This design was run with a modified .lib file in place of the original IHP SG13G2 PDK's. Gate delays, capacitances and power were changed (see the excerpt below), so these are not the results of the original IHP SG13G2. The PDK's .lef, .gds and wire RC files are unchanged.

--- src/rtl/pc_seq_pkg.sv ---
// Shared definitions for the program-counter sequencer: op encoding and widths.
// Imported by the sequencer top and by its return-address stack.
package pc_seq_pkg;

    localparam int OP_W = 3;

    typedef enum logic [OP_W-1:0] {
        OP_NOP  = 3'd0,
        OP_INC  = 3'd1,
        OP_JMP  = 3'd2,
        OP_BR   = 3'd3,
        OP_CALL = 3'd4,
        OP_RET  = 3'd5,
        OP_RSV6 = 3'd6,
        OP_RSV7 = 3'd7
    } op_e;

    // Reserved codes behave exactly like NOP.
    function automatic logic op_is_reserved(input logic [OP_W-1:0] op);
        return (op == OP_RSV6) || (op == OP_RSV7);
    endfunction

endpackage

--- src/rtl/pc_ras.sv ---
// Return-address stack: LIFO of ADDR_W-bit link addresses.
// Only the occupancy counter is reset; the storage array is left as-is.
module pc_ras
    import pc_seq_pkg::*;
#(
    parameter int ADDR_W    = 5,
    parameter int RAS_DEPTH = 4
) (
    input  logic              clk,
    input  logic              rst,
    input  logic              push,
    input  logic              pop,
    input  logic [ADDR_W-1:0] push_data,
    output logic [ADDR_W-1:0] top,
    output logic              full,
    output logic              empty
);

    localparam int CNT_W = $clog2(RAS_DEPTH + 1);
    localparam int IDX_W = (RAS_DEPTH > 1) ? $clog2(RAS_DEPTH) : 1;
    localparam logic [CNT_W-1:0] DEPTH_C = CNT_W'(RAS_DEPTH);
    localparam logic [CNT_W-1:0] ONE_C   = CNT_W'(1);
    localparam logic [CNT_W-1:0] ZERO_C  = CNT_W'(0);

    logic [ADDR_W-1:0] mem_r [RAS_DEPTH];
    logic [CNT_W-1:0]  count_r;
    logic [CNT_W-1:0]  top_cnt_s;
    logic [IDX_W-1:0]  top_idx_s;
    logic [IDX_W-1:0]  wr_idx_s;
    logic              full_s;
    logic              empty_s;
    logic              do_push_s;
    logic              do_pop_s;

    // Occupancy flags and guarded push/pop qualifiers.
    always_comb begin
        full_s    = (count_r == DEPTH_C);
        empty_s   = (count_r == ZERO_C);
        do_push_s = push && !full_s;
        do_pop_s  = pop && !empty_s;
        top_cnt_s = count_r - ONE_C;
        top_idx_s = top_cnt_s[IDX_W-1:0];
        wr_idx_s  = count_r[IDX_W-1:0];
    end

    // Storage write; a full stack never writes, so wr_idx_s stays in range.
    always_ff @(posedge clk) begin
        if (do_push_s) begin
            mem_r[wr_idx_s] <= push_data;
        end else begin
            mem_r[wr_idx_s] <= mem_r[wr_idx_s];
        end
    end

    // Occupancy counter; reset empties the stack so stale entries are unreachable.
    always_ff @(posedge clk) begin
        if (rst) begin
            count_r <= ZERO_C;
        end else if (do_push_s) begin
            count_r <= count_r + ONE_C;
        end else if (do_pop_s) begin
            count_r <= count_r - ONE_C;
        end else begin
            count_r <= count_r;
        end
    end

    assign top   = mem_r[top_idx_s];
    assign full  = full_s;
    assign empty = empty_s;

endmodule

--- src/rtl/pc_seq.sv ---
// Program-counter sequencer: op decode, next-PC adder, sticky wrap flag and
// stack-error pulse around a return-address stack.
module pc_seq
    import pc_seq_pkg::*;
#(
    parameter int ADDR_W    = 5,
    parameter int STEP      = 1,
    parameter int RAS_DEPTH = 4,
    parameter int RESET_VEC = 0
) (
    input  logic              clk,
    input  logic              rst,
    input  logic              en,
    input  logic [OP_W-1:0]   op,
    input  logic [ADDR_W-1:0] target,
    input  logic [ADDR_W-1:0] offset,
    input  logic              clr_wrap,
    output logic [ADDR_W-1:0] pc,
    output logic              wrapped,
    output logic              ras_full,
    output logic              ras_empty,
    output logic              ras_err
);

    localparam logic [ADDR_W:0]   STEP_C  = (ADDR_W + 1)'(STEP);
    localparam logic [ADDR_W-1:0] RESET_C = ADDR_W'(RESET_VEC);

    logic [ADDR_W-1:0] pc_r;
    logic              wrapped_r;
    logic              ras_err_r;

    logic [ADDR_W:0]   inc_sum_s;
    logic [ADDR_W:0]   br_sum_s;
    logic [ADDR_W-1:0] next_pc_s;
    logic              wrap_evt_s;
    logic              err_s;
    logic              push_s;
    logic              pop_s;
    logic [ADDR_W-1:0] ras_top_s;
    logic              ras_full_s;
    logic              ras_empty_s;

    // One extra bit on both adders: its MSB is the carry (or borrow when the
    // sign-extended offset is negative), the low bits are the wrapped result.
    always_comb begin
        inc_sum_s = {1'b0, pc_r} + STEP_C;
        br_sum_s  = {1'b0, pc_r} + {offset[ADDR_W-1], offset};
    end

    // Op decode; CALL uses the incremented PC only as link data, never as a wrap.
    always_comb begin
        next_pc_s  = pc_r;
        wrap_evt_s = 1'b0;
        err_s      = 1'b0;
        push_s     = 1'b0;
        pop_s      = 1'b0;
        if (en && !op_is_reserved(op)) begin
            case (op)
                OP_INC: begin
                    next_pc_s  = inc_sum_s[ADDR_W-1:0];
                    wrap_evt_s = inc_sum_s[ADDR_W];
                end
                OP_JMP: begin
                    next_pc_s = target;
                end
                OP_BR: begin
                    next_pc_s  = br_sum_s[ADDR_W-1:0];
                    wrap_evt_s = br_sum_s[ADDR_W];
                end
                OP_CALL: begin
                    if (!ras_full_s) begin
                        push_s    = 1'b1;
                        next_pc_s = target;
                    end else begin
                        err_s = 1'b1;
                    end
                end
                OP_RET: begin
                    if (!ras_empty_s) begin
                        pop_s     = 1'b1;
                        next_pc_s = ras_top_s;
                    end else begin
                        err_s = 1'b1;
                    end
                end
                default: begin
                    next_pc_s = pc_r;
                end
            endcase
        end else begin
            next_pc_s = pc_r;
        end
    end

    // PC, sticky wrap flag (set beats clear) and one-cycle error pulse.
    always_ff @(posedge clk) begin
        if (rst) begin
            pc_r      <= RESET_C;
            wrapped_r <= 1'b0;
            ras_err_r <= 1'b0;
        end else begin
            pc_r      <= next_pc_s;
            ras_err_r <= err_s;
            if (wrap_evt_s) begin
                wrapped_r <= 1'b1;
            end else if (clr_wrap) begin
                wrapped_r <= 1'b0;
            end else begin
                wrapped_r <= wrapped_r;
            end
        end
    end

    pc_ras #(
        .ADDR_W    (ADDR_W),
        .RAS_DEPTH (RAS_DEPTH)
    ) u_ras (
        .clk       (clk),
        .rst       (rst),
        .push      (push_s),
        .pop       (pop_s),
        .push_data (inc_sum_s[ADDR_W-1:0]),
        .top       (ras_top_s),
        .full      (ras_full_s),
        .empty     (ras_empty_s)
    );

    assign pc        = pc_r;
    assign wrapped   = wrapped_r;
    assign ras_err   = ras_err_r;
    assign ras_full  = ras_full_s;
    assign ras_empty = ras_empty_s;

endmodule

--- config.mk ---
export PLATFORM = ihp-sg13g2
export DESIGN_NAME = pc_seq
export DESIGN_NICKNAME = d
export VERILOG_FILES = /design/src/rtl/pc_seq_pkg.sv /design/src/rtl/pc_ras.sv /design/src/rtl/pc_seq.sv
export SDC_FILE = /design/constraint.sdc
export NUM_CORES = 1
export LEC_CHECK = 0
export ABC_AREA = 1
export BUFFER_PORTS_ARGS = -buffer_cell sg13g2_buf_2
export CAP_MARGIN = 15
export CORE_UTILIZATION = 56
export CTS_CLUSTER_DIAMETER = 200
export DETAILED_ROUTE_END_ITERATION = 10
export LIB_FILES = /design/modified/sg13g2_stdcell_typ_1p20V_25C.lib
export PLACE_DENSITY_LB_ADDON = 0.3
export REMOVE_ABC_BUFFERS = 1
export SLEW_MARGIN = 20
export SYNTH_ARGS = -nofsm -noshare
export SYNTH_HDL_FRONTEND = slang
export SYNTH_SLANG_ARGS = --single-unit
--- constraint.sdc ---
create_clock -name clk -period 1.6 [get_ports clk]
set_input_delay 0.32 -clock clk [delete_from_list [all_inputs] [get_ports clk]]
set_output_delay 0.32 -clock clk [all_outputs]
set_load 0.005 [all_outputs]
--- ihp-sg13g2_excerpts/config.mk ---
# Some lines of ihp-sg13g2/config.mk
# The design's config.mk overrides what is set with ?=.
export DONT_USE_CELLS += \
sg13g2_lgcp_1 \
sg13g2_sighold \
sg13g2_slgcp_1 \
sg13g2_dfrbp_2
export IO_PLACER_V ?= Metal2
export IO_PLACER_H ?= Metal3
export MIN_ROUTING_LAYER    ?= Metal2
export MAX_ROUTING_LAYER    ?= Metal5
--- ihp-sg13g2_excerpts/tech.lef ---
# Some lines of ihp-sg13g2/lef/sg13g2_tech.lef
LAYER Metal1
  TYPE ROUTING ;
  DIRECTION HORIZONTAL ;
  PITCH 0.42 ;
  WIDTH 0.16 ;
END Metal1
LAYER Metal2
  TYPE ROUTING ;
  DIRECTION VERTICAL ;
  PITCH 0.48 ;
  WIDTH 0.20 ;
END Metal2
LAYER Metal3
  TYPE ROUTING ;
  DIRECTION HORIZONTAL ;
  PITCH 0.42 ;
  WIDTH 0.20 ;
END Metal3
LAYER Metal4
  TYPE ROUTING ;
  DIRECTION VERTICAL ;
  PITCH 0.48 ;
  WIDTH 0.20 ;
END Metal4
LAYER Metal5
  TYPE ROUTING ;
  DIRECTION HORIZONTAL ;
  PITCH 0.42 ;
  WIDTH 0.20 ;
END Metal5
# Some lines of ihp-sg13g2/lef/sg13g2_stdcell.lef
SITE CoreSite
  CLASS CORE ;
  SIZE 0.48 BY 3.78 ;
END CoreSite
--- ihp-sg13g2_excerpts/setRC.tcl ---
# Some lines of ihp-sg13g2/setRC.tcl
# kohm/um and pF/um, for estimates until the routed wires are extracted.
set_layer_rc -layer Metal2 -resistance 2.53519E-03 -capacitance 1.69121E-04
set_layer_rc -layer Metal3 -resistance 1.54329E-03 -capacitance 1.82832E-04
set_layer_rc -layer Metal4 -resistance 6.31424E-04 -capacitance 1.66454E-04
set_layer_rc -layer Metal5 -resistance 6.84051E-04 -capacitance 8.57431E-05
set_wire_rc -signal -resistance 2.07259E-03 -capacitance 1.73072E-04
set_wire_rc -clock -resistance 2.48603E-03 -capacitance 1.44812E-04
--- ihp-sg13g2_excerpts/modified/cells.lib ---
/* modified .lib (not the original values) */
/* Excerpt of the modified library that the flow read. Cells: for some kinds of gate, the type with
   the most total area after synthesis of the first run. Some cells of the worst setup path after
   layout of the first run are included. Some of that path's arcs have their delay table, with only
   the index points near the path's slews and loads. Further tables are examples, with their first
   few index points only. Everything else is left out. */
/* /design/modified/sg13g2_stdcell_typ_1p20V_25C.lib (modified) */
library (sg13g2_stdcell_typ_1p20V_25C) {
  delay_model : table_lookup;
  capacitive_load_unit (1,pf);
  leakage_power_unit : "1pW";
  time_unit : "1ns";
  voltage_unit : "1V";
  nom_voltage : 1.2;
  power_lut_template (POWER_7x7ds1) {
    variable_1 : input_transition_time;
    variable_2 : total_output_net_capacitance;
  }
  lu_table_template (TIMING_DELAY_7x7ds1) {
    variable_1 : input_net_transition;
    variable_2 : total_output_net_capacitance;
  }
  power_lut_template (passive_POWER_7x1ds1) {
    variable_1 : input_transition_time;
  }
  cell (sg13g2_a21oi_1) {
    area : 9.072;
    cell_leakage_power : 73.2653;
    pin (Y) {
      direction : "output";
      function : "!((A1*A2)+B1)";
      max_capacitance : 0.3;
      timing () {
        related_pin : "A1";
        timing_sense : negative_unate;
        timing_type : combinational;
        cell_rise (TIMING_DELAY_7x7ds1) {
          index_1 ("0.0186, 0.0966");
          index_2 ("0.001, 0.0234, 0.039");
          values ( \
            "0.0436265, 0.166194, 0.249924", \
            "0.0675625, 0.196381, 0.280506" \
          );
        }
      }
      internal_power () {
        related_pin : "B1";
        rise_power (POWER_7x7ds1) {
          index_1 ("0.0186, 0.0966, 0.174");
          index_2 ("0.001, 0.0234");
          values ( \
            "0.0020284, 0.00243311", \
            "0.00197463, 0.00220801", \
            "0.00211392, 0.00213877" \
          );
        }
      }
    }
    pin (A1) {
      direction : "input";
      capacitance : 0.00271253;
      rise_capacitance : 0.00268733;
      fall_capacitance : 0.00273773;
    }
    pin (A2) {
      direction : "input";
      capacitance : 0.00274454;
      rise_capacitance : 0.00278624;
      fall_capacitance : 0.00270284;
    }
    pin (B1) {
      direction : "input";
      capacitance : 0.00259046;
      rise_capacitance : 0.00265392;
      fall_capacitance : 0.00252701;
    }
  }
  cell (sg13g2_and2_1) {
    area : 9.072;
    cell_leakage_power : 86.6943;
    pin (X) {
      direction : "output";
      function : "(A*B)";
      max_capacitance : 0.3;
      timing () {
        related_pin : "A";
        timing_sense : positive_unate;
        timing_type : combinational;
        cell_rise (TIMING_DELAY_7x7ds1) {
          index_1 ("0.0186, 0.0966");
          index_2 ("0.001, 0.0234, 0.039");
          values ( \
            "0.0881757, 0.179659, 0.237784", \
            "0.130988, 0.223766, 0.28179" \
          );
        }
      }
    }
    pin (A) {
      direction : "input";
      capacitance : 0.00175437;
      rise_capacitance : 0.00175562;
      fall_capacitance : 0.00175311;
    }
    pin (B) {
      direction : "input";
      capacitance : 0.00174992;
      rise_capacitance : 0.00178675;
      fall_capacitance : 0.00171309;
    }
  }
  cell (sg13g2_buf_2) {
    area : 9.072;
    pin (X) {
      direction : "output";
      function : "A";
      max_capacitance : 0.6;
      timing () {
        related_pin : "A";
        timing_sense : positive_unate;
        timing_type : combinational;
        cell_rise (TIMING_DELAY_7x7ds1) {
          index_1 ("0.0966, 0.174");
          index_2 ("0.001, 0.0468");
          values ( \
            "0.121561, 0.21414", \
            "0.153053, 0.247558" \
          );
        }
      }
    }
    pin (A) {
      direction : "input";
      capacitance : 0.00238353;
      rise_capacitance : 0.00242333;
      fall_capacitance : 0.00234372;
    }
  }
  cell (sg13g2_buf_8) {
    area : 23.5872;
    cell_leakage_power : 498.737;
    pin (X) {
      direction : "output";
      function : "A";
      max_capacitance : 2.4;
    }
    pin (A) {
      direction : "input";
      capacitance : 0.00779486;
      rise_capacitance : 0.00792505;
      fall_capacitance : 0.00766468;
    }
  }
  cell (sg13g2_dfrbpq_1) {
    area : 48.9888;
    cell_leakage_power : 617.724;
    pin (Q) {
      direction : "output";
      function : "IQ";
      max_capacitance : 0.3;
      timing () {
        related_pin : "CLK";
        timing_sense : non_unate;
        timing_type : rising_edge;
        cell_fall (TIMING_DELAY_7x7ds1) {
          index_1 ("0.0186, 0.0966, 0.174");
          index_2 ("0.001, 0.0234");
          values ( \
            "0.220628, 0.299039", \
            "0.274408, 0.353", \
            "0.310563, 0.389113" \
          );
        }
      }
    }
    pin (CLK) {
      direction : "input";
      capacitance : 0.0025758;
      rise_capacitance : 0.0027615;
      fall_capacitance : 0.00235916;
      internal_power () {
        rise_power (passive_POWER_7x1ds1) {
          index_1 ("0.0186, 0.0966");
          values ( \
            "0.0150236, 0.0144983" \
          );
        }
      }
    }
    pin (D) {
      direction : "input";
      capacitance : 0.00132025;
      rise_capacitance : 0.00131086;
      fall_capacitance : 0.00132964;
    }
    pin (RESET_B) {
      direction : "input";
      capacitance : 0.00473059;
      rise_capacitance : 0.00473983;
      fall_capacitance : 0.00472289;
    }
    ff (IQ,IQN) {
      clear : "RESET_B'";
      clocked_on : "CLK";
      next_state : "D";
    }
  }
  cell (sg13g2_inv_1) {
    area : 5.4432;
    cell_leakage_power : 40.9521;
    pin (Y) {
      direction : "output";
      function : "!(A)";
      max_capacitance : 0.3;
      timing () {
        related_pin : "A";
        timing_sense : negative_unate;
        timing_type : combinational;
        cell_fall (TIMING_DELAY_7x7ds1) {
          index_1 ("0.0186, 0.0966, 0.174");
          index_2 ("0.001, 0.0234");
          values ( \
            "0.0280362, 0.101729", \
            "0.0559547, 0.166168", \
            "0.0710736, 0.214172" \
          );
        }
      }
    }
    pin (A) {
      direction : "input";
      capacitance : 0.00286745;
      rise_capacitance : 0.0029192;
      fall_capacitance : 0.00281571;
    }
  }
  cell (sg13g2_mux2_1) {
    area : 18.144;
    cell_leakage_power : 155.194;
    pin (X) {
      direction : "output";
      function : "(!S*A0)+(S*A1)";
      max_capacitance : 0.3;
      timing () {
        related_pin : "A0";
        timing_sense : positive_unate;
        timing_type : combinational;
        cell_rise (TIMING_DELAY_7x7ds1) {
          index_1 ("0.0186, 0.0966");
          index_2 ("0.001, 0.0234, 0.039");
          values ( \
            "0.0909821, 0.172309, 0.223429", \
            "0.13188, 0.213591, 0.264821" \
          );
        }
      }
    }
    pin (A0) {
      direction : "input";
      capacitance : 0.00255811;
      rise_capacitance : 0.00259717;
      fall_capacitance : 0.00251903;
    }
    pin (A1) {
      direction : "input";
      capacitance : 0.00265384;
      rise_capacitance : 0.00269275;
      fall_capacitance : 0.00261493;
    }
    pin (S) {
      direction : "input";
      capacitance : 0.00464629;
      rise_capacitance : 0.00468886;
      fall_capacitance : 0.00460371;
    }
  }
  cell (sg13g2_nand2_1) {
    area : 7.2576;
    cell_leakage_power : 100.745;
    pin (Y) {
      direction : "output";
      function : "!(A*B)";
      max_capacitance : 0.3;
      timing () {
        related_pin : "A";
        timing_sense : negative_unate;
        timing_type : combinational;
        cell_rise (TIMING_DELAY_7x7ds1) {
          index_1 ("0.0186, 0.0966, 0.174");
          index_2 ("0.001, 0.0234");
          values ( \
            "0.0318052, 0.121604", \
            "0.0611878, 0.181318", \
            "0.075851, 0.228631" \
          );
        }
      }
    }
    pin (A) {
      direction : "input";
      capacitance : 0.0023376;
      rise_capacitance : 0.00237139;
      fall_capacitance : 0.00230382;
    }
    pin (B) {
      direction : "input";
      capacitance : 0.00241228;
      rise_capacitance : 0.00250778;
      fall_capacitance : 0.00231676;
    }
  }
  cell (sg13g2_nor2_1) {
    area : 7.2576;
    cell_leakage_power : 97.0205;
    pin (Y) {
      direction : "output";
      function : "!(A+B)";
      max_capacitance : 0.3;
      timing () {
        related_pin : "B";
        timing_sense : negative_unate;
        timing_type : combinational;
        cell_rise (TIMING_DELAY_7x7ds1) {
          index_1 ("0.0186, 0.0966");
          index_2 ("0.001, 0.0234, 0.039");
          values ( \
            "0.0269372, 0.127592, 0.196063", \
            "0.0443219, 0.154423, 0.22297" \
          );
        }
      }
      internal_power () {
        related_pin : "B";
        rise_power (POWER_7x7ds1) {
          index_1 ("0.0186, 0.0966, 0.174");
          index_2 ("0.001, 0.0234");
          values ( \
            "0.0019538, 0.00231924", \
            "0.00188083, 0.00209769", \
            "0.00201561, 0.00207834" \
          );
        }
      }
    }
    pin (A) {
      direction : "input";
      capacitance : 0.0022197;
      rise_capacitance : 0.00219889;
      fall_capacitance : 0.0022405;
    }
    pin (B) {
      direction : "input";
      capacitance : 0.00213091;
      rise_capacitance : 0.00218472;
      fall_capacitance : 0.0020771;
    }
  }
  cell (sg13g2_tiehi) {
    area : 7.2576;
    cell_leakage_power : 46.4529;
    pin (L_HI) {
      direction : "output";
      function : "1";
    }
  }
  cell (sg13g2_xnor2_1) {
    area : 14.5152;
    cell_leakage_power : 116.86;
    pin (Y) {
      direction : "output";
      function : "!(A^B)";
      max_capacitance : 0.3;
      timing () {
        related_pin : "A";
        timing_sense : non_unate;
        timing_type : combinational;
        cell_rise (TIMING_DELAY_7x7ds1) {
          index_1 ("0.0186, 0.0966, 0.174");
          index_2 ("0.001, 0.0234");
          values ( \
            "0.0440608, 0.150996", \
            "0.0663696, 0.177052", \
            "0.0802282, 0.199557" \
          );
        }
      }
    }
    pin (A) {
      direction : "input";
      capacitance : 0.00500339;
      rise_capacitance : 0.00503293;
      fall_capacitance : 0.00497385;
    }
    pin (B) {
      direction : "input";
      capacitance : 0.0045286;
      rise_capacitance : 0.00454755;
      fall_capacitance : 0.00450964;
    }
  }
}
The following results are with the modified .lib, not the original.
The excerpt's cells in the synthesized netlist of the first run
{"cell": "dfrbpq_1", "count": 30, "total_area_um2": 1469.7}
{"cell": "nor2_1", "count": 50, "total_area_um2": 362.9}
{"cell": "a21oi_1", "count": 29, "total_area_um2": 263.1}
{"cell": "inv_1", "count": 22, "total_area_um2": 119.8}
{"cell": "xnor2_1", "count": 6, "total_area_um2": 87.1}
{"cell": "mux2_1", "count": 4, "total_area_um2": 72.6}
{"cell": "nand2_1", "count": 5, "total_area_um2": 36.3}
{"cell": "buf_8", "count": 1, "total_area_um2": 23.6}
{"cell": "buf_2", "count": 2, "total_area_um2": 18.1}
{"cell": "and2_1", "count": 1, "total_area_um2": 9.1}
{"cell": "tiehi", "count": 1, "total_area_um2": 7.3}
{"cell": "other types (16)", "count": 74, "total_area_um2": 747.0}
{"cell": "total", "count": 225, "total_area_um2": 3216.4}

Slew, load and delay along the final worst setup path of the first run
Extracted parasitics: loads include the wires, and delays are computed at the effective capacitance, not at the whole load.
{"block": "layout_launch", "path_kind": "reg2out", "launch_clock_arrival_ns": 0.2848}
{"cell": "dfrbpq_1", "pins": "CLK->Q", "edges": "rise->fall", "wire_delay_in_ns": 0.0000, "input_slew_ns": 0.0479, "fanout": 4, "load_pF": 0.0193, "arc_delay_ns": 0.3047}
{"cell": "nor2_2", "pins": "A->Y", "edges": "fall->rise", "wire_delay_in_ns": 0.0002, "input_slew_ns": 0.0956, "fanout": 6, "load_pF": 0.0346, "arc_delay_ns": 0.1287}
{"cell": "inv_1", "pins": "A->Y", "edges": "rise->fall", "wire_delay_in_ns": 0.0003, "input_slew_ns": 0.1201, "fanout": 3, "load_pF": 0.0118, "arc_delay_ns": 0.1186}
{"cell": "nor2_1", "pins": "B->Y", "edges": "fall->rise", "wire_delay_in_ns": 0.0001, "input_slew_ns": 0.0865, "fanout": 4, "load_pF": 0.0202, "arc_delay_ns": 0.1350}
{"cell": "buf_2", "pins": "A->X", "edges": "rise->rise", "wire_delay_in_ns": 0.0001, "input_slew_ns": 0.1401, "fanout": 1, "load_pF": 0.0074, "arc_delay_ns": 0.1524}
{"block": "layout_capture", "arrival_time_ns": 1.1250, "required_time_ns": 1.2800, "setup_slack_ns": 0.1550}

The following results are with the modified .lib, not the original.
==> impl_metrics.json, run 1 <==
{
  "p_total_mw": 2.13,
  "r2r_slack_ns": 0.29,
  "antenna_left": 0,
  "synth_xor_area_share_pct": 4.06,
  "grt_use_total_pct": 7.03,
  "hold_viol": 0,
  "wirelength_mm": 5.68,
  "period_share_pct": 90.3,
  "drtIter0Drc": 64,
  "hold_buffers": 0,
  "setup_tns_ns": 0,
  "start_util_pct": 59.4,
  "rows": 19,
  "cp_data_arrival_time_ns": 1.13,
  "yosysTopAreaCell": "dfrbpq_1",
  "globalplace.congestion": 0.467,
  "muxShareOfSynthArea_pct": 2.26,
  "powerDensity_nw_per_um2": 560,
  "cts_resized": 0,
  "post-route-util_pct": 70.2,
  "clk_latency_ns": 0.29,
  "finalCriticalPeriod_ns": 1.45,
  "grt_util_metal3_pct": 11.6,
  "clk_pin_slew_ns": 0.05,
  "ys_seq_elements": 30,
  "cts_tree": "built",
  "clock_skew_ns": 0.00428,
  "grt_first_pass_wirelength_mm": 9.45,
  "seq_area_frac_synth_pct": 45.7,
  "yosys.area_share.simple_pct": 27.8,
  "busiest_layer": "Metal2",
  "vias_per_cell": 5.39,
  "cpPeakStageDelay_ns": 0.30,
  "metal2_usage_pct": 17.2,
  "root_buffer": "buf_4",
  "hold_class": "in -> reg",
  "drive_gt1_share_pct": 17.1,
  "cp-end-kind": "primary output",
  "yosysUniqueCellTypes": 27,
  "synth_top_area_share_pct": 45.7,
  "dr.pass1.iters": 4,
  "leakage_nw": 102,
  "die_x_um": 111,
  "layout.cells.non_filler": 293,
  "place_inst": 282,
  "start_kind": "flip-flop",
  "rsz0062_at_grt": "no",
  "required_ns": 1.28,
  "yosys_warnings": 1,
  "drc": 0,
  "slew_violations": 0,
  "final_nets": 310,
  "portBuffers": 25,
  "worst_pin_slew_ns": 0.225,
  "core-area_um2": 5410,
  "dpl.hpwl_mm": 4.53,
  "slew_headroom_pct": 91.0,
  "gr-total-overflow": 0,
  "path_cells": "nor2_2 > inv_1 > nor2_1 > buf_2",
  "grt_pass1_vias": 1634,
  "nWellTaps": 0,
  "cts.sink_count": 30,
  "vias": 1580,
  "clockBufferDepth": 2,
  "syn_inst": 225,
  "setup_viol": 0,
  "avgRoutedWirePerCell_um": 19.4,
  "postCtsSetupBuffers": 0,
  "synth_compound_area_share_pct": 13.0,
  "drv_fanout": 0,
  "crit_slowest_cell": "dfrbpq_1",
  "ys.flop_type": "dfrbpq_1",
  "path_class": "reg -> out",
  "pin_count": 26,
  "outcome": "finished, final reports clean",
  "htreeDepth": 3,
  "grtUsagemetal4_pct": 0,
  "yosysMostFrequentCell": "nor2_1",
  "netlist_area_um2": 3220,
  "antenna_found_initial": 0,
  "synth_comb_area_leader": "simple AND/OR/NAND/NOR gates",
  "grt_max_degree": 9,
  "synthTopCellsByCount": "nor2_1, dfrbpq_1, a21oi_1, inv_1, nor2b_1",
  "crit_fanout": 6,
  "antennaDiodeCount": 0,
  "die-area_um2": 12300,
  "area_growth_syn_to_layout_pct": 18.0,
  "ir_drop_v": 0.00328,
  "fmax_mhz": 692,
  "synthTopCellsByArea": "dfrbpq_1, nor2_1, a21oi_1, nor2b_1, a22oi_1",
  "cts-buffers-inserted": 9,
  "die_h_um": 111,
  "syn_avg_cell_area_um2": 14.3,
  "maxCapViolCount": 0
}
==> cells in the final DEF (no fill, tap or decap) <==
cell       n
nor2_1    50
dfrbpq_1  30
tiehi     30
a21oi_1   29
buf_2     25
inv_1     24
nor2b_1   22
a22oi_1   13
nor3_1    11
buf_4      9
buf_1      7
inv_2      6
xnor2_1    6
nand2_1    5
nor2_2     4
mux2_1     4
nor4_1     4
nand2_2    3
xor2_1     3
nand3_1    1
inv_4      1
and2_1     1
nor4_2     1
nor3_2     1
nand4_1    1
nand2b_1   1
a221oi_1   1
==> final cells by class <==
type	instances	area [um2]
Timing Repair Buffer	32	278
Inverter	29	174
Tie cell	30	218
Fill cell	270	1610
Sequential cell	30	1470
Multi-Input combinational cell	161	1520
Clock inverter	2	10.9
Clock buffer	9	131
==> worst paths after layout <==
kind                     start  cells past startpoint                 to
max           u_ras.count_r[1]                      4          ras_empty
min                        rst                      2   u_ras.count_r[0]
max reg2reg   u_ras.count_r[1]                      7  u_ras.mem_r[3][3]
min reg2reg  u_ras.mem_r[0][1]                      2  u_ras.mem_r[0][1]
==> per-stage QoR <==
| step | setup slack [ns] | hold slack, ns | instance area [um2] |
|---|---|---|---|
| floorplan | 0.456 | 0.342 | 3380 |
| global placement | 0.245 | 0.353 | 3660 |
| detailed placement | 0.207 | 0.358 | 3660 |
| CTS | 0.176 | 0.187 | 3800 |
| global route | 0.0634 | 0.178 | 3800 |
| finish | 0.155 | 0.204 | 3800 |
==> kinds of logic after synthesis <==
logic type             count (synthesis)
other                                  1
AND/OR/NAND/NOR                      105
XOR/XNOR                               9
flip-flops                            30
buffers and inverters                 33
AO/OA/AOI/OAI                         43
multiplexers                           4
==> sequential cells by signal, indices dropped and copies added (netlist names) <==
register	count
ras_err	1
u_ras.count_r	3
pc	5
wrapped	1
u_ras.mem_r	20
==> power breakdown <==
group,internal [mW],switching [mW]
Clock,0.202,0.172
Sequential,1.53,0.0314
Combinational,0.0848,0.105
Total,1.82,0.308
==> worst max-delay path: cells and delay by family (launching register included) <==
family	cells	cell delay [ns]
DFF	1	0.30
and+or+nand+nor	2	0.27
buffers and inverters	2	0.27
==> metal layers <==
layer	vias to the layer above	wire length [um]	part of all wire, %
Metal3	23	2590	46
Metal2	683	2940	52
Metal5	-	0	0
Metal1	874	-	-
Metal4	0	144	2.5
No activity file was read; power rests on OpenSTA's default activity.
==> run 2: changes to the inputs <==
--- a/config.mk
+++ b/config.mk
@@ -8,7 +8,7 @@
 export ABC_AREA = 1
 export BUFFER_PORTS_ARGS = -buffer_cell sg13g2_buf_2
 export CAP_MARGIN = 15
-export CORE_UTILIZATION = 56
+export CORE_UTILIZATION = 45
 export CTS_CLUSTER_DIAMETER = 200
 export DETAILED_ROUTE_END_ITERATION = 10
 export LIB_FILES = /design/modified/sg13g2_stdcell_typ_1p20V_25C.lib
The following results are with the modified .lib, not the original.
==> run 2 against run 1 <==
Clock-buffer cell count unchanged. Total power decreased by 0.19%. Setup slack improved by 0.036 ns. Clock power about the same. Wire length decreased by 2.7%. Global-route usage decreased by 1.1 points. Non-clock buffer count increased by 1. Cell count increased by 0.34%. Critical path depth unchanged. Sequential cell count unchanged. First-iteration DRC count increased by 4.7%. Largest power group unchanged.
==> impl_metrics.json, run 2 (same netlist as run 1, synthesis figures left out) <==
{
  "setup_tns_ns": 0,
  "avgRoutedWirePerCell_um": 18.8,
  "globalplace.congestion": 0.468,
  "die_x_um": 120,
  "rows": 21,
  "clockBufferDepth": 2,
  "metal3WireLength_mm": 2.53,
  "start_kind": "flip-flop",
  "clock_skew_ns": 0.00441,
  "finalCriticalPeriod_ns": 1.41,
  "fmax_mhz": 710,
  "maxCapViolCount": 0,
  "cp_data_arrival_time_ns": 1.09,
  "postCtsSetupBuffers": 0,
  "pin_count": 26,
  "worst_pin_slew_ns": 0.215,
  "antenna_left": 0,
  "antennaDiodeCount": 0,
  "wirelength_mm": 5.52,
  "cts.sink_count": 30,
  "layout.cells.non_filler": 294,
  "grt_first_pass_wirelength_mm": 9.22,
  "place_inst": 283,
  "core-area_um2": 6670,
  "portBuffers": 25,
  "path_class": "reg -> out",
  "dr.max_layer_used": "Metal4",
  "final_nets": 311,
  "regMostFlops": "u_ras.mem_r",
  "slew_headroom_pct": 91.4,
  "root_buffer": "buf_4",
  "clk_latency_ns": 0.29,
  "htreeDepth": 3,
  "hold_class": "in -> reg",
  "area_growth_syn_to_layout_pct": 18.3,
  "dr.pass1.iters": 4,
  "antenna_found_initial": 0,
  "outcome": "finished, final reports clean",
  "cts_resized": 0,
  "slew_violations": 0,
  "largest_register_ff_count": 20,
  "wl_metal4_um": 52,
  "gr-total-overflow": 0,
  "clk_pin_slew_ns": 0.04,
  "die_h_um": 120,
  "cts-buffers-inserted": 9,
  "grt_max_degree": 9,
  "layout_commonest_cell": "nor2_1",
  "start_util_pct": 48.2,
  "die-area_um2": 14300,
  "vias_per_cell": 5.37,
  "grt_pass1_vias": 1576,
  "hold_viol": 0,
  "cp-end-kind": "primary output",
  "drive_gt1_share_pct": 17.0,
  "cts_tree": "built",
  "required_ns": 1.28,
  "leakage_nw": 159,
  "period_share_pct": 88.1,
  "hold_buffers": 0,
  "rsz0062_at_grt": "no",
  "drt-metal2-wl_mm": 2.94,
  "drc": 0,
  "nWellTaps": 0,
  "crit_fanout": 6,
  "final_cell_mix": "nor2_1, dfrbpq_1, tiehi, a21oi_1, buf_2",
  "setup_viol": 0,
  "grt_use_total_pct": 5.90,
  "dpl.hpwl_mm": 4.45,
  "powerDensity_nw_per_um2": 558,
  "ir_drop_v": 0.00244,
  "vias": 1580,
  "drv_fanout": 0,
  "drtIter0Drc": 67
}
-- run 2: changes by cell type in the layout (fill, tap and decap cells not counted), sizes merged --
| cell | delta |
|---|---|
| buf | +1 |
-- run 2: path summary, 6_finish.rpt --
path                          start                end  slack (ns)  depth (start not counted)
setup / recovery   u_ras.count_r[1]          ras_empty        0.19                          4
setup reg to reg   u_ras.count_r[1]              pc[2]        0.30                          8
hold reg to reg   u_ras.mem_r[1][0]  u_ras.mem_r[1][0]        0.38                          2
hold / removal                  rst   u_ras.count_r[1]        0.19                          2
-- run 2: critical path, stage by stage, from the launching register on --
cell and delay (ns):
dfrbpq_1 0.30, nor2_2 0.12, inv_1 0.12, nor2_1 0.12, buf_2 0.15
-- run 2: metrics by stage --
stage	hold WS [ns]	area (um2)	total power [mW]	utilization, %	worst slack [ns]
3_3_place_gp	0.354	3660	1.76	54.9	0.233
4_1_cts	0.183	3800	2.13	57.1	0.188
5_1_grt	0.168	3800	2.20	57.1	0.0513
6_report	0.194	3800	2.12	57.1	0.191
3_5_place_dp	0.356	3660	1.77	54.9	0.185
2_1_floorplan	0.342	3380	1.70	-	0.456
-- run 2: cell type report --
cell class | instances | area [um2]
fillers | 391 | 2860
repair buffers | 33 | 285
flip-flops and latches | 30 | 1470
tie cells | 30 | 218
clock inverters | 2 | 10.9
inverters | 29 | 174
multi-input cells | 161 | 1520
clock buffers | 9 | 131
-- run 2: report_power, final --
part	internal, mW	switching (mW)	total (mW)
clock	0.202	0.171	0.373
sequential	1.53	0.0291	1.56
combinational	0.0852	0.104	0.190
total	1.82	0.304	2.12
-- run 2: metal layers --
metal   up-vias  track usage, %
Metal5        -               0
Metal1      878               -
Metal3       14            9.70
Metal4        0          0.0333
Metal2      688            14.4
==> run 3: changes to the inputs <==
--- a/config.mk
+++ b/config.mk
@@ -8,6 +8,7 @@
 export ABC_AREA = 1
 export BUFFER_PORTS_ARGS = -buffer_cell sg13g2_buf_2
 export CAP_MARGIN = 15
+export CORE_ASPECT_RATIO = 1.75
 export CORE_UTILIZATION = 45
 export CTS_CLUSTER_DIAMETER = 200
 export DETAILED_ROUTE_END_ITERATION = 10
==> constraint.sdc (replaced) <==
create_clock -name clk -period 1.2 [get_ports clk]
set_input_delay 0.24 -clock clk [delete_from_list [all_inputs] [get_ports clk]]
set_output_delay 0.24 -clock clk [all_outputs]
set_load 0.005 [all_outputs]
The following results are with the modified .lib, not the original.
==> run 3 against run 2 <==
Cell count increased by 8.8%. Global-route usage increased by 0.30 points. Clock skew increased by 0.0018 ns. Clock-buffer cell count unchanged. First-iteration DRC count increased by 67%. Design area increased by 9.2%. Critical path type is now reg -> reg. Largest cell class unchanged. Highest routed layer unchanged.
==> impl_metrics.json, run 3 (same netlist as run 1, synthesis figures left out) <==
{
  "gr-total-overflow": 0,
  "regMostFlops": "u_ras.mem_r",
  "antenna_found_initial": 0,
  "antenna_left": 0,
  "clockBufferDepth": 2,
  "maxCapViolCount": 0,
  "post-route-util_pct": 59.8,
  "critical_path.endpoint": "pc[4]",
  "cts_tree": "built",
  "setup_viol": 0,
  "dr.pass1.iters": 4,
  "ir_drop_v": 0.00625,
  "grt_use_total_pct": 6.20,
  "grt_first_pass_wirelength_mm": 9.63,
  "reg2reg_from": "u_ras.count_r[1]",
  "vias": 1710,
  "hold_viol": 0,
  "clock_skew_ns": 0.00622,
  "portBuffers": 25,
  "dpl.hpwl_mm": 4.84,
  "slew_headroom_pct": 92.2,
  "required_ns": 1.34,
  "cp-end-kind": "flip-flop",
  "layout_commonest_cell": "nor2_1",
  "wirelength_mm": 6.07,
  "drive_gt1_share_pct": 23.8,
  "cp_data_arrival_time_ns": 1.33,
  "holdPathStages": 2,
  "avgRoutedWirePerCell_um": 19.0,
  "die-area_um2": 14500,
  "period_share_pct": 99.1,
  "drc": 0,
  "core-area_um2": 6950,
  "slew_violations": 0,
  "path_class": "reg -> reg",
  "layout_setup_ws_ns": 0.0102,
  "r2r_slack_ns": 0.01,
  "cp-startpoint": "u_ras.count_r[1]",
  "drtIter0Drc": 112,
  "start_util_pct": 46.3,
  "crit_fanout": 7,
  "grt_pass1_vias": 1578,
  "finalCriticalPeriod_ns": 1.19,
  "drv_fanout": 0,
  "regToRegEndpoint": "pc[4]",
  "rsz0062_at_grt": "yes",
  "fmax_mhz": 841,
  "antennaDiodeCount": 0,
  "setup_tns_ns": 0,
  "p_total_mw": 2.89,
  "powerDensity_nw_per_um2": 695,
  "clk_latency_ns": 0.29,
  "clk_pin_slew_ns": 0.05,
  "start_kind": "flip-flop",
  "r2r_cells": 9,
  "outcome": "finished, final reports clean",
  "globalplace.congestion": 0.436,
  "largest_register_ff_count": 20,
  "hold_class": "in -> reg",
  "root_buffer": "buf_4",
  "cts-buffers-inserted": 9,
  "pin_count": 26,
  "htreeDepth": 3,
  "die_x_um": 98.9,
  "worst_pin_slew_ns": 0.196,
  "area_growth_syn_to_layout_pct": 29.2,
  "nWellTaps": 0,
  "vias_per_cell": 5.34,
  "rows": 29,
  "place_ws_ns": -0.0510,
  "cts.sink_count": 30,
  "final_cell_mix": "nor2_1, tiehi, buf_2, a21oi_1",
  "die_h_um": 147,
  "hold_buffers": 0,
  "grt_max_degree": 9,
  "leakage_nw": 160,
  "final_nets": 337
}
[run 3: report_power, final]
group	internal [mW]	switching, mW
sequential	2.05	0.0432
combinational	0.143	0.153
clock	0.270	0.231
total	2.46	0.428
[run 3: metal layers]
layer	track usage [%]	wire (um)	vias to the layer above
Metal3	7.07	2040	70
Metal4	0.792	456	0
Metal5	0	0	-
Metal1	-	-	925
Metal2	18.3	3580	715
[run 3: through the flow]
stage,cells,hold slack [ns],area [um2]
floorplan,250,0.305,3380
global placement,298,0.353,3840
detailed placement,298,0.358,3840
CTS,313,0.154,4030
global route,320,0.151,4150
finish,320,0.174,4150
[run 3: timing repair]
item                       in CTS  in global routing
setup endpoints to repair       4                 21
cloned                          0                  0
setup buffers                   4                  9
resized for setup               5                 18
pin swaps                       2                  7
hold endpoints to repair        0                  0
[run 3: layout make-up]
class	instances	area (um2)
inverter	29	185
tie	30	218
clock inverter	2	10.9
multi-input combinational	161	1560
sequential	30	1480
timing repair buffer	59	568
clock buffer	9	131
fill	403	2790
[run 3: worst min-delay path by stage]
stage | end | start
CTS | u_ras.count_r[0] | rst
global route | ras_err | en
detailed placement | u_ras.mem_r[1][3] | u_ras.mem_r[1][3]
finish | u_ras.count_r[0] | rst
floorplan | u_ras.count_r[0] | rst
global placement | u_ras.mem_r[2][4] | u_ras.mem_r[2][4]
[run 3: worst max-delay path, cell delays in order, from the launching register on]
cell      delay (ns)
dfrbpq_2        0.29
nor2_2          0.05
inv_4           0.04
nor2_1          0.04
a22oi_1         0.11
nand2_2         0.21
buf_1           0.15
nor4_2          0.06
nor2b_1         0.08
nor2b_1         0.02
